==> src/rtl/kbd_pkg.sv <==
// Shared keyboard-path constants: Set-2 scan codes and ASCII values
// used by the scan-code translator and its neighbours.
package kbd_pkg;

  localparam logic [7:0] SC_BREAK = 8'hF0;
  localparam logic [7:0] SC_EXT   = 8'hE0;
  localparam logic [7:0] SC_ENTER = 8'h5A;
  localparam logic [7:0] SC_BKSP  = 8'h66;
  localparam logic [7:0] SC_SPACE = 8'h29;
  localparam logic [7:0] SC_TAB   = 8'h0D;
  localparam logic [7:0] SC_ESC   = 8'h76;

  localparam logic [7:0] ASC_NUL  = 8'h00;
  localparam logic [7:0] ASC_BS   = 8'h08;
  localparam logic [7:0] ASC_TAB  = 8'h09;
  localparam logic [7:0] ASC_CR   = 8'h0D;
  localparam logic [7:0] ASC_ESC  = 8'h1B;
  localparam logic [7:0] ASC_SP   = 8'h20;

endpackage

==> src/rtl/scancode_lut.sv <==
// Combinational Set-2 make code to unshifted ASCII lookup.
// Prefix bytes and anything not listed fall through to UNMAPPED.
module scancode_lut
  import kbd_pkg::*;
#(
  parameter logic [7:0] UNMAPPED = 8'h00
) (
  input  logic [7:0] code_i,
  output logic [7:0] ascii_o
);

  always_comb begin
    ascii_o = UNMAPPED;
    case (code_i)
      8'h1C: ascii_o = 8'h61;
      8'h32: ascii_o = 8'h62;
      8'h21: ascii_o = 8'h63;
      8'h23: ascii_o = 8'h64;
      8'h24: ascii_o = 8'h65;
      8'h2B: ascii_o = 8'h66;
      8'h34: ascii_o = 8'h67;
      8'h33: ascii_o = 8'h68;
      8'h43: ascii_o = 8'h69;
      8'h3B: ascii_o = 8'h6A;
      8'h42: ascii_o = 8'h6B;
      8'h4B: ascii_o = 8'h6C;
      8'h3A: ascii_o = 8'h6D;
      8'h31: ascii_o = 8'h6E;
      8'h44: ascii_o = 8'h6F;
      8'h4D: ascii_o = 8'h70;
      8'h15: ascii_o = 8'h71;
      8'h2D: ascii_o = 8'h72;
      8'h1B: ascii_o = 8'h73;
      8'h2C: ascii_o = 8'h74;
      8'h3C: ascii_o = 8'h75;
      8'h2A: ascii_o = 8'h76;
      8'h1D: ascii_o = 8'h77;
      8'h22: ascii_o = 8'h78;
      8'h35: ascii_o = 8'h79;
      8'h1A: ascii_o = 8'h7A;
      // digit row
      8'h45: ascii_o = 8'h30;
      8'h16: ascii_o = 8'h31;
      8'h1E: ascii_o = 8'h32;
      8'h26: ascii_o = 8'h33;
      8'h25: ascii_o = 8'h34;
      8'h2E: ascii_o = 8'h35;
      8'h36: ascii_o = 8'h36;
      8'h3D: ascii_o = 8'h37;
      8'h3E: ascii_o = 8'h38;
      8'h46: ascii_o = 8'h39;
      SC_SPACE: ascii_o = ASC_SP;
      SC_ENTER: ascii_o = ASC_CR;
      SC_BKSP:  ascii_o = ASC_BS;
      SC_TAB:   ascii_o = ASC_TAB;
      SC_ESC:   ascii_o = ASC_ESC;
      8'h0E: ascii_o = 8'h60;
      8'h4E: ascii_o = 8'h2D;
      8'h55: ascii_o = 8'h3D;
      8'h54: ascii_o = 8'h5B;
      8'h5B: ascii_o = 8'h5D;
      8'h5D: ascii_o = 8'h5C;
      8'h4C: ascii_o = 8'h3B;
      8'h52: ascii_o = 8'h27;
      8'h41: ascii_o = 8'h2C;
      8'h49: ascii_o = 8'h2E;
      8'h4A: ascii_o = 8'h2F;
      // E0 context is not tracked; the following byte translates as a plain code
      SC_BREAK, SC_EXT: ascii_o = UNMAPPED;
      default: ascii_o = UNMAPPED;
    endcase
  end

endmodule

==> src/rtl/data_to_ascii.sv <==
// Registered PS/2 Set-2 to ASCII translator: lookup plus one output flop.
// Reset forces NUL regardless of UNMAPPED.
module data_to_ascii
  import kbd_pkg::*;
#(
  parameter logic [7:0] UNMAPPED = 8'h00
) (
  input  logic       clk,
  input  logic       rst,
  input  logic [7:0] code,
  output logic [7:0] ascii
);

  logic [7:0] ascii_d;
  logic [7:0] ascii_q;

  scancode_lut #(
    .UNMAPPED(UNMAPPED)
  ) u_lut (
    .code_i (code),
    .ascii_o(ascii_d)
  );

  always_ff @(posedge clk or posedge rst) begin
    if (rst) begin
      ascii_q <= ASC_NUL;
    end else begin
      ascii_q <= ascii_d;
    end
  end

  assign ascii = ascii_q;

endmodule

==> config.mk <==
export PLATFORM = ihp-sg13g2
export DESIGN_NAME = data_to_ascii
export DESIGN_NICKNAME = d
export VERILOG_FILES = /design/src/rtl/kbd_pkg.sv /design/src/rtl/scancode_lut.sv /design/src/rtl/data_to_ascii.sv
export SDC_FILE = /design/constraint.sdc
export NUM_CORES = 1
export LEC_CHECK = 0
export BUFFER_PORTS_ARGS = -buffer_cell sg13g2_buf_2
export CAP_MARGIN = 20
export CORE_MARGIN = 20
export CORE_UTILIZATION = 40
export DETAILED_ROUTE_END_ITERATION = 10
export PLACE_DENSITY_LB_ADDON = 0.1
export SLEW_MARGIN = 30
export SYNTH_ARGS = -nofsm -noshare
export SYNTH_HDL_FRONTEND = slang
export SYNTH_SLANG_ARGS = --single-unit
==> constraint.sdc <==
create_clock -name clk -period 1.2 [get_ports clk]
set_input_delay 0.24 -clock clk [delete_from_list [all_inputs] [get_ports clk]]
set_output_delay 0.24 -clock clk [all_outputs]
set_load 0.02 [all_outputs]
### Word level (Yosys, flattened, before mapping)

Memories as Yosys holds them, arrays and structs flattened. A register that Yosys moved wholly into a read port is not among the register bits.
Cells that the tools add are included.

| word-level totals | value |
|---|---|
| word-level logic and storage cells | 2 |
| bits in registers | 8 |
| output and inout port bits | 8 |
| memories kept | 1 |
| input port bits | 10 |
| bits in read-only memories | 1,792 |

Memory list:

| memory | depth | bits a word | rd ports | clocked after memory_dff | wr ports | line | RTL |
|---|---|---|---|---|---|---|---|
| (no name shown) | 256 | 7 | 1 | 1 | 0 | scancode_lut.sv:14 | `case (code_i)` |

### Depth between registers and ports, before layout

Gate-level depths: netlist of the first run.

| depth | value |
|---|---|
| depth in word-level cells | 0 |
| mapped depth | 7 |
| gate-level depth less buffers | 5 |

### Cells and area by module

Synthesis of the first run repeated with hierarchy kept, for this count alone.

| second synthesis, totals | value |
|---|---|
| cell total of the unflattened synthesis | 182 |
| area total of the unflattened synthesis | 2,095.5 um^2 |

By module, submodules not included:

| module | times used | cells each | area an instance (um^2) | sequential area each (um^2) |
|---|---|---|---|---|
| scancode_lut | 1 | 173 | 1,696.3 | 0.0 |
| data_to_ascii | 1 | 9 | 399.2 | 391.9 |

### Least setup slack after synthesis of the first run

Ideal clock, no wire load.

| timing | value |
|---|---|
| path type | input -> register |
| start point | input code[1] |
| end point | register ascii_q[0], in the netlist ascii[0] |
| stages | 5 |
| path slack | 0.200 ns |
| data required time | 1.061 ns |
| library setup time | 0.139 ns |
| arrival time | 0.861 ns |
| cell sequence | buf_8 > nand3b_1 > o21ai_1 > a22oi_1 > a221oi_1 |

RTL lines:

| item | line | RTL |
|---|---|---|
| start, declared | data_to_ascii.sv:10 | `input logic [7:0] code,` |
| end, declared | data_to_ascii.sv:15 | `logic [7:0] ascii_q;` |

==> results.cfg, run 1 <==
[hold_path]
hold_path_startpoint = code[7]
hold_depth = 2
min_to = ascii[5]$_DFF_PP0_
hp-class = in -> reg

[floorplan]
ioPinCount = 18
dieArea_mm2 = 0.01208
dieWidth_um = 109.9
start_util_pct = 43.69
row_count = 17
core_area_mm2 = 0.004473
fp.dieH_um = 109.9
taps = 0

[clock_network]
hold_buffers = 0
cts_setup_buffers = 0
clk_pin_slew_ns = 0.03
root_buffer = buf_4
cts_made_buffers = 3
cts.path.max_buffers = 2
htree_levels = 1
clkSinkCount = 7
cts_resized = 0
cts_tree = done

[logic_synthesis]
synth_warnings = 2
synthTopCellsByArea = dfrbpq_1 18%, o21ai_1 12%, a21oi_1 7.0%, buf_8 6.0%, a221oi_1 5.9%
synth_top_cell_by_area = dfrbpq_1
synth.distinct_cells = 29
synth_top_flop_cell = dfrbpq_1
synth_area_per_cell_um2 = 11.56
yosysTopAreaCellShare_pct = 17.55
synth-seq-cells = 7
ys_seq_area_share_pct = 17.55
synth_area_mm2 = 0.001954
syn-num-nets = 179
syn_inst = 169

[timing]
rsz0062_at_grt = no
min_period_ns = 1.088
hold_ws_ns = 0.2554
worstMarginPinSlew_ns = 0.2422
maxSlewViolCount = 0
hold_viol = 0
max_freq_ghz = 0.9188
relSlewSlack_pct = 90.34
fin_crit_sh_pct = 90.69
finalSetupViolations = 0
drv_fanout = 0

[routing]
dr.pass1.iters = 4
wire_per_inst_um = 22.97
viasPerCell = 6.548
drc = 0
drt_wl_total_um = 4824
vias = 1375
drtAntennaViolNets = 0
drtIter0Drc = 172

[setup_path]
crit_path_end_kind = flop
cp_max_fo = 6
cp.required_ns = 1.22
crit_type = in -> reg
cp.arrival_ns = 1.11
critPathLaunchType = input port

[global_routing]
grtUsageTotal_pct = 5.616
grt_pass1_wl_um = 7963
global_route.usage.metal4_pct = 0.3949
grt_util_metal2_pct = 14.81
antenna_found_initial = 0
grt_max_degree = 9
top_usage_layer = Metal2
grt_use_metal3_pct = 8.183
grt_pass1_vias = 1379
grt-ovfl-total = 0

[placed_design]
numPortBuffers = 16
gp_congestion = 0.4985
placed_cells = 206
placed_cell_area_mm2 = 0.002221
dp_hpwl_um = 4030

[flow_run]
max_cap_viol_count = 0

[power]
p_int_w = 0.0005318
combPwrFrac_pct = 34.2
powerDensity_mw_per_mm2 = 323.0
p_sw_w = 0.0002024
p_leak_nw = 145.3
max-vdd-ir-drop_uv = 1346
pwr-share-seq_pct = 45.8
switching_share_pct = 27.56
pwr-share-clk_pct = 20.0

[run_status]
status = finished clean

[cells_and_area]
final_area_mm2 = 0.002273
filler_cell_count = 293
diodes = 0
area_growth_pct = 16.34
multi_input_area_mm2 = 0.001341
largest_register_ffs = 7
seq_area_um2 = 342.9
drive_gt1_share_pct = 14.29
nets = 221
fin_cells = 210
==> layout make-up <==
cell class | count | share of cell area [%]
tie | 1 | 0.3192
multi-input combinational | 136 | 58.98
clock inverter | 1 | 0.2394
clock buffer | 3 | 1.915
inverter | 8 | 1.915
timing repair buffer | 54 | 21.55
sequential | 7 | 15.08
==> cells by family (layout without fill, tap and decap cells) <==
kind of cell           count (synthesis)  after routing  synth area share (%)
AND/OR/NAND/NOR                       73             73                 34.08
AO/OA/AOI/OAI                         60             60                 31.75
buffers and inverters                 25             66                 13.65
flip-flops                             7              7                 17.55
multiplexers                           2              2                 1.857
other                                  1              1                0.3714
XOR/XNOR                               1              1                0.7429
==> synthesized netlist by cell type (3+ instances only) <==
master,number
inv_1,8
and2_1,4
o21ai_1,25
a21o_1,6
a22oi_1,6
nand3_1,8
buf_2,6
dfrbpq_1,7
buf_8,5
nor2_1,12
nor2b_1,8
buf_1,5
nand4_1,5
nand2_1,12
a221oi_1,8
nand2b_1,9
nor3_1,3
a21oi_1,15
==> placed cells by master, fill, tap and decap left out, types with 2 or more instances in the layout <==
master,instances
buf_2,18
nand3b_1,2
buf_8,4
nor3_1,3
buf_1,32
inv_1,9
o21ai_1,25
nand2_1,12
nand3_1,8
nor2_2,2
nor2_1,12
nor4_1,2
mux2_1,2
a221oi_1,8
and4_1,2
a21o_1,6
nor2b_1,7
and2_1,4
dfrbpq_1,7
buf_4,3
a22oi_1,6
nand2b_1,9
nand4_1,5
nor2b_2,3
a21oi_1,15
==> power groups by stage <==
stage | Clock, W | Sequential, W | Combinational, W
2_1_floorplan | 0 | 0.000348 | 0.000162
3_3_place_gp | 0 | 0.000339 | 0.000246
3_5_place_dp | 0 | 0.000339 | 0.000247
4_1_cts | 0.000150 | 0.000336 | 0.000248
5_1_grt | 0.000157 | 0.000337 | 0.000277
6_report | 0.000147 | 0.000336 | 0.000251
==> how the worst max path moves through the flow <==
stage / from / to / slack [ns] / depth (start not counted)
final: code[2] / ascii[3]$_DFF_PP0_ / 0.11 / 7
after global placement: code[1] / ascii[0]$_DFF_PP0_ / -0.1 / 7
after CTS: code[1] / ascii[0]$_DFF_PP0_ / 0.07 / 7
after global routing: code[2] / ascii[3]$_DFF_PP0_ / 0.03 / 7
after floorplan: code[1] / ascii[0]$_DFF_PP0_ / 0.20 / 5
after detailed placement: code[1] / ascii[0]$_DFF_PP0_ / -0.1 / 7
==> routing by layer <==
metal / wire, µm / vias up
Metal4: 340 / 0
Metal5: 0 / -
Metal1: - / 686
Metal3: 2199 / 70
Metal2: 2284 / 619
==> critical path: stages <==
cell and delay (ns):
buf_2 0.10, buf_1 0.13, nand2b_1 0.12, o21ai_1 0.13
a21o_1 0.14, a221oi_1 0.10, nor4_1 0.15
==> stage by stage <==
step                setup slack (ns)  util [%]  total power (W)  TNS, ns
finish                        0.1117     50.83        0.0007343        0
global route                 0.02741     50.83        0.0007707        0
CTS                          0.06719     50.75        0.0007343        0
detailed placement          -0.09977     49.66        0.0005860  -0.2347
global placement            -0.09692     49.66        0.0005856  -0.2384
floorplan                     0.1996         -        0.0005101        0
(Power assumes the default switching activity.)
==> run 2: changes to the inputs <==
--- a/config.mk
+++ b/config.mk
@@ -5,6 +5,7 @@
 export SDC_FILE = /design/constraint.sdc
 export NUM_CORES = 1
 export LEC_CHECK = 0
+export ABC_AREA = 1
 export BUFFER_PORTS_ARGS = -buffer_cell sg13g2_buf_2
 export CAP_MARGIN = 20
 export CORE_MARGIN = 20
==> run 2 against run 1 <==
Combinational power shrank 15%. Die area decreased by 2.7%. Final cell count up 8.1%. Sequential share of layout area increased by 0.92 points. Largest power group unchanged. Largest cell class unchanged. Area after synthesis down 4.3%.
==> results.cfg, run 2 <==
[cells_and_area]
final_cell_mix = 66 x nand2_1, 29 x nor2_1, 22 x buf_2
seq_area_um2 = 342.9
fin_cells = 227
multi_input_area_mm2 = 0.001321
area_growth_pct = 14.55
layout_commonest_cell = nand2_1
largest_register_ffs = 7
filler_cell_count = 307
nets = 238
diodes = 0
drive_gt1_share_pct = 15.42

[timing]
relSlewSlack_pct = 92.41
worstMarginPinSlew_ns = 0.1903
max_freq_ghz = 0.9611
hold_viol = 0
min_period_ns = 1.040
fin_setup_tns_ns = 0
hold_ws_ns = 0.2545
setup_slack_ns = 0.1596
maxSlewViolCount = 0
fin_crit_sh_pct = 86.70
drv_fanout = 0
finalSetupViolations = 0
rsz0062_at_grt = no

[floorplan]
ioPinCount = 18
core_area_mm2 = 0.004380
start_util_pct = 42.71
dieArea_mm2 = 0.01175
fp.dieH_um = 108.4
taps = 0
dieWidth_um = 108.4
row_count = 17

[routing]
wl_metal4_um = 222
metal2Wirelength_um = 2243
drc = 0
drtIter0Drc = 78
dr.pass1.iters = 4
vias = 1299
drt_wl_total_um = 4499
wire_per_inst_um = 19.82
viasPerCell = 5.722
dr_wl_metal3_um = 2033
drtAntennaViolNets = 0

[hold_path]
hold_depth = 2
hold_path_startpoint = code[7]
min_to = ascii[5]$_DFF_PP0_
hp-class = in -> reg

[setup_path]
cp_max_fo = 7
crit_top_cell = nor2_1
critPathLaunchType = input port
max_stage_delay_ns = 0.14
crit_chain = buf_2, buf_8, nand2_2, nor2_1, inv_1, nand3_1, nand2_1, a21oi_1, nor2_1, nor2_1
cp_slowest_cell = nor2_1
crit_type = in -> reg
crit_path_end_kind = flop
cp.required_ns = 1.23
cp.arrival_ns = 1.07

[global_routing]
grt-ovfl-total = 0
grtUsageTotal_pct = 5.582
antenna_found_initial = 0
grt_pass1_vias = 1312
grt_pass1_wl_um = 7668
grt_max_degree = 9

[logic_synthesis]
syn-num-nets = 199
syn_inst = 189
ys_seq_area_share_pct = 18.33
synth_most_common_cell = nand2_1
synth_top_flop_cell = dfrbpq_1
synthTopCellsByArea = nand2_1 26%, dfrbpq_1 18%, nor2_1 11%, a21oi_1 8.7%, nand3_1 7.3%
synth_top_cell_by_area = nand2_1
synthTopCellsByCount = 66 x nand2_1, 29 x nor2_1, 18 x a21oi_1, 15 x nand3_1, 10 x inv_1
synth_area_mm2 = 0.001871
yosysTopAreaCellShare_pct = 25.61
synth_warnings = 2
synth_area_per_cell_um2 = 9.898
synth.distinct_cells = 25
synth-seq-cells = 7

[placed_design]
dp_hpwl_um = 3891
gp_congestion = 0.4719
pre_cts_ws_ns = -0.008651
placed_cells = 223
numPortBuffers = 16

[clock_network]
clkSinkCount = 7
cts_tree = done
htree_levels = 1
cts.path.max_buffers = 2
root_buffer = buf_2
cts_made_buffers = 3
clk_pin_slew_ns = 0.04
hold_buffers = 0
cts_setup_buffers = 0
cts_resized = 0

[run_status]
status = finished clean

[power]
p_leak_nw = 141.6
max-vdd-ir-drop_uv = 1860
powerDensity_mw_per_mm2 = 303.9
power.total_w = 0.0006512

[flow_run]
max_cap_viol_count = 0
==> run 2: changes by cell type in the layout (fill, tap and decap cells not counted), sizes merged, moves of 5 or more <==
cell    previous run  this run
a22oi              6         1
buf               57        43
nand3              8        15
a21o               6         0
nor2              14        34
nand2             12        68
o21ai             25         8
nand2b             9         4
inv                9        15
a221oi             8         0
==> run 2: critical path, delay by kind of cell <==
family | cells | cell delay (ns)
buf+inv | 3 | 0.26
simple gates | 6 | 0.46
compound gates | 1 | 0.11
==> run 2: area by class of cell <==
type | count | area share [%]
timing repair buffer | 40 | 15.92
multi-input combinational | 161 | 61.64
tie | 1 | 0.3387
sequential | 7 | 16.00
clock buffer | 3 | 1.270
inverter | 14 | 4.572
clock inverter | 1 | 0.2540
==> run 2: worst max-delay path by stage <==
stage                        from  slack (ns)  cells past startpoint                 end
after floorplan           code[0]        0.22                      9  ascii[4]$_DFF_PP0_
after global placement    code[2]       -0.03                     10  ascii[1]$_DFF_PP0_
after detailed placement  code[2]      -0.009                     10  ascii[1]$_DFF_PP0_
after CTS                 code[2]        0.14                     10  ascii[1]$_DFF_PP0_
after global routing      code[1]        0.03                     10  ascii[1]$_DFF_PP0_
final                     code[2]        0.16                     10  ascii[1]$_DFF_PP0_
==> run 2: cell families (layout without fill, tap and decap cells) <==
kind of cell	Yosys count	after routing	synth area share, %
and+or+nand+nor	133	133	56.65
AOI/OAI and AO/OA	27	27	13.19
buffers and inverters	20	58	10.67
DFF	7	7	18.33
other	1	1	0.3880
xor gates and xnor gates	1	1	0.7760
==> run 2: routing by layer <==
metal / vias to the layer above / GRT usage (%) / share of wire [%]
Metal3: 43 / 8.908 / 45
Metal2: 577 / 13.92 / 50
Metal1: 679 / - / -
Metal4: 0 / 0.1618 / 4.9
Metal5: - / 0 / 0
==> run 2: power by group <==
group          switching [W]  internal [W]  total (W)
Combinational       0.000135     0.0000783   0.000213
Clock              0.0000510     0.0000518   0.000103
Sequential        0.00000205      0.000333   0.000335
Total               0.000188      0.000463   0.000651
==> run 2: through the flow <==
step	cell area, µm²	utilization, %
2_1_floorplan	1871	-
3_3_place_gp	2110	48.18
3_5_place_dp	2110	48.18
4_1_cts	2143	48.92
5_1_grt	2143	48.92
6_report	2143	48.92
==> run 3: changes to the inputs <==
--- a/config.mk
+++ b/config.mk
@@ -9,9 +9,10 @@
 export BUFFER_PORTS_ARGS = -buffer_cell sg13g2_buf_2
 export CAP_MARGIN = 20
 export CORE_MARGIN = 20
-export CORE_UTILIZATION = 40
+export CORE_UTILIZATION = 42
 export DETAILED_ROUTE_END_ITERATION = 10
 export PLACE_DENSITY_LB_ADDON = 0.1
+export RECOVER_POWER = 25
 export SLEW_MARGIN = 30
 export SYNTH_ARGS = -nofsm -noshare
 export SYNTH_HDL_FRONTEND = slang
==> run 3 against run 2 <==
Non-clock buffer count up 1. Worst setup slack worse by 0.051 ns. Flip-flop and latch count unchanged. Combinational power up 2%. Global-route usage up 0.73 points. Critical path type unchanged. Clock power about the same. First-iteration DRC count up 110%. Routed wire length up 2.1%. Largest power group unchanged. Hold slack better by 0.0038 ns. Maximum frequency down 4.7%. Largest cell class unchanged.
==> results.cfg, run 3 (synthesis gave the netlist of run 2 again) <==
[routing]
highest-signal-layer = Metal4
wire_per_inst_um = 20.15
vias = 1274
drtIter0Drc = 165
dr_wl_metal3_um = 2128
drtAntennaViolNets = 0
drt_wl_total_um = 4595
wl_metal4_um = 158
drc = 0
viasPerCell = 5.588
dr.pass1.iters = 4
metal2Wirelength_um = 2308

[setup_path]
crit_top_cell = nor2_1
crit_chain = buf_2, buf_1, nand2_2, nor2_2, inv_1, nand3_1, nand2_1, a21oi_1, nor2_1, nor2_1
max_stage_delay_ns = 0.12
path_delay_family = simple AND/OR/NAND/NOR gates
critPathLaunchType = input port
cp_num_buf_inv = 3
cp_max_fo = 8
cp.required_ns = 1.23
cp.arrival_ns = 1.12
cp_slowest_cell = buf_2
crit_type = in -> reg
crit_path_end_kind = flop

[timing]
worstMarginPinSlew_ns = 0.1912
min_period_ns = 1.092
drv_fanout = 0
fin_setup_tns_ns = 0
rsz0062_at_grt = no
max_freq_ghz = 0.9161
hold_ws_ns = 0.2583
finalSetupViolations = 0
relSlewSlack_pct = 92.38
hold_viol = 0
maxSlewViolCount = 0
fin_crit_sh_pct = 90.96

[cells_and_area]
area_growth_pct = 15.42
final_util_pct = 53.89
nets = 239
multi_input_area_mm2 = 0.001325
diodes = 0
largest_register_ffs = 7
final_cell_mix = 66 x nand2_1, 28 x nor2_1, 21 x buf_2, 21 x buf_1, 18 x a21oi_1
seq_area_um2 = 342.9
filler_cell_count = 278
layout_commonest_cell = nand2_1
drive_gt1_share_pct = 15.79

[floorplan]
dieWidth_um = 106.7
taps = 0
core_area_mm2 = 0.004006
row_count = 16
fp.dieH_um = 106.7
start_util_pct = 46.69
ioPinCount = 18
dieArea_mm2 = 0.01139

[power]
powerDensity_mw_per_mm2 = 302.2
p_leak_nw = 117.8
max-vdd-ir-drop_uv = 1562

[placed_design]
gp_congestion = 0.5227
numPortBuffers = 16
dp_hpwl_um = 3919

[run_status]
status = finished clean

[global_routing]
grt_pass1_wl_um = 7941
grt-ovfl-total = 0
grt_pass1_vias = 1336
grtUsageTotal_pct = 6.309
grt_max_degree = 9
antenna_found_initial = 0

[hold_path]
hp-class = in -> reg

[clock_network]
cts_tree = done
hold_buffers = 0
clk_pin_slew_ns = 0.04
root_buffer = buf_2
cts_setup_buffers = 0
cts_made_buffers = 3
clkSinkCount = 7
htree_levels = 1
cts.path.max_buffers = 2

[flow_run]
max_cap_viol_count = 0
## run 3: changes by cell type in the layout (fill, tap and decap cells not counted), sizes merged
cell and change:
buf +1
## run 3: final timing paths
path                          from                  to  slack (ns)  depth (start not counted)
max                        code[2]  ascii[1]$_DFF_PP0_        0.11                         10
min                        code[7]  ascii[5]$_DFF_PP0_        0.26                          2
max in group asynchronous      rst  ascii[1]$_DFF_PP0_        0.75                          2
min in group asynchronous      rst  ascii[6]$_DFF_PP0_        0.43                          2
## run 3: per-stage QoR
stage          instances   power, W  setup WS (ns)  area (µm²)
2_1_floorplan        189  0.0004814         0.2204        1871
3_3_place_gp         224  0.0005507       -0.04743        2123
3_5_place_dp         224  0.0005520       -0.07993        2123
4_1_cts              228  0.0006537        0.07638        2156
5_1_grt              228  0.0006973        0.01511        2159
6_report             228  0.0006525         0.1084        2159
## run 3: per-layer routing
metal	vias up	global-route usage, %
Metal1	685	-
Metal2	557	15.89
Metal3	32	10.03
Metal4	0	0.04354
Metal5	-	0
## run 3: final cells by class
class                   count  share of cell area [%]
multi-input cells         161                   61.34
repair buffers             41                   16.39
flip-flops and latches      7                   15.88
inverters                  14                   4.538
clock buffers               3                   1.261
tie cells                   1                  0.3361
clock inverters             1                  0.2521
## run 3: timing repair
action / CTS / global route
resized for setup: 0 / 1
hold endpoints to repair: 0 / 0
endpoints found under the setup margin: 0 / 1
## run 3: power breakdown
group / switching, W / internal (W)
sequential: 0.00000177 / 0.000333
clock: 0.0000485 / 0.0000517
combinational: 0.000138 / 0.0000793
total: 0.000188 / 0.000464
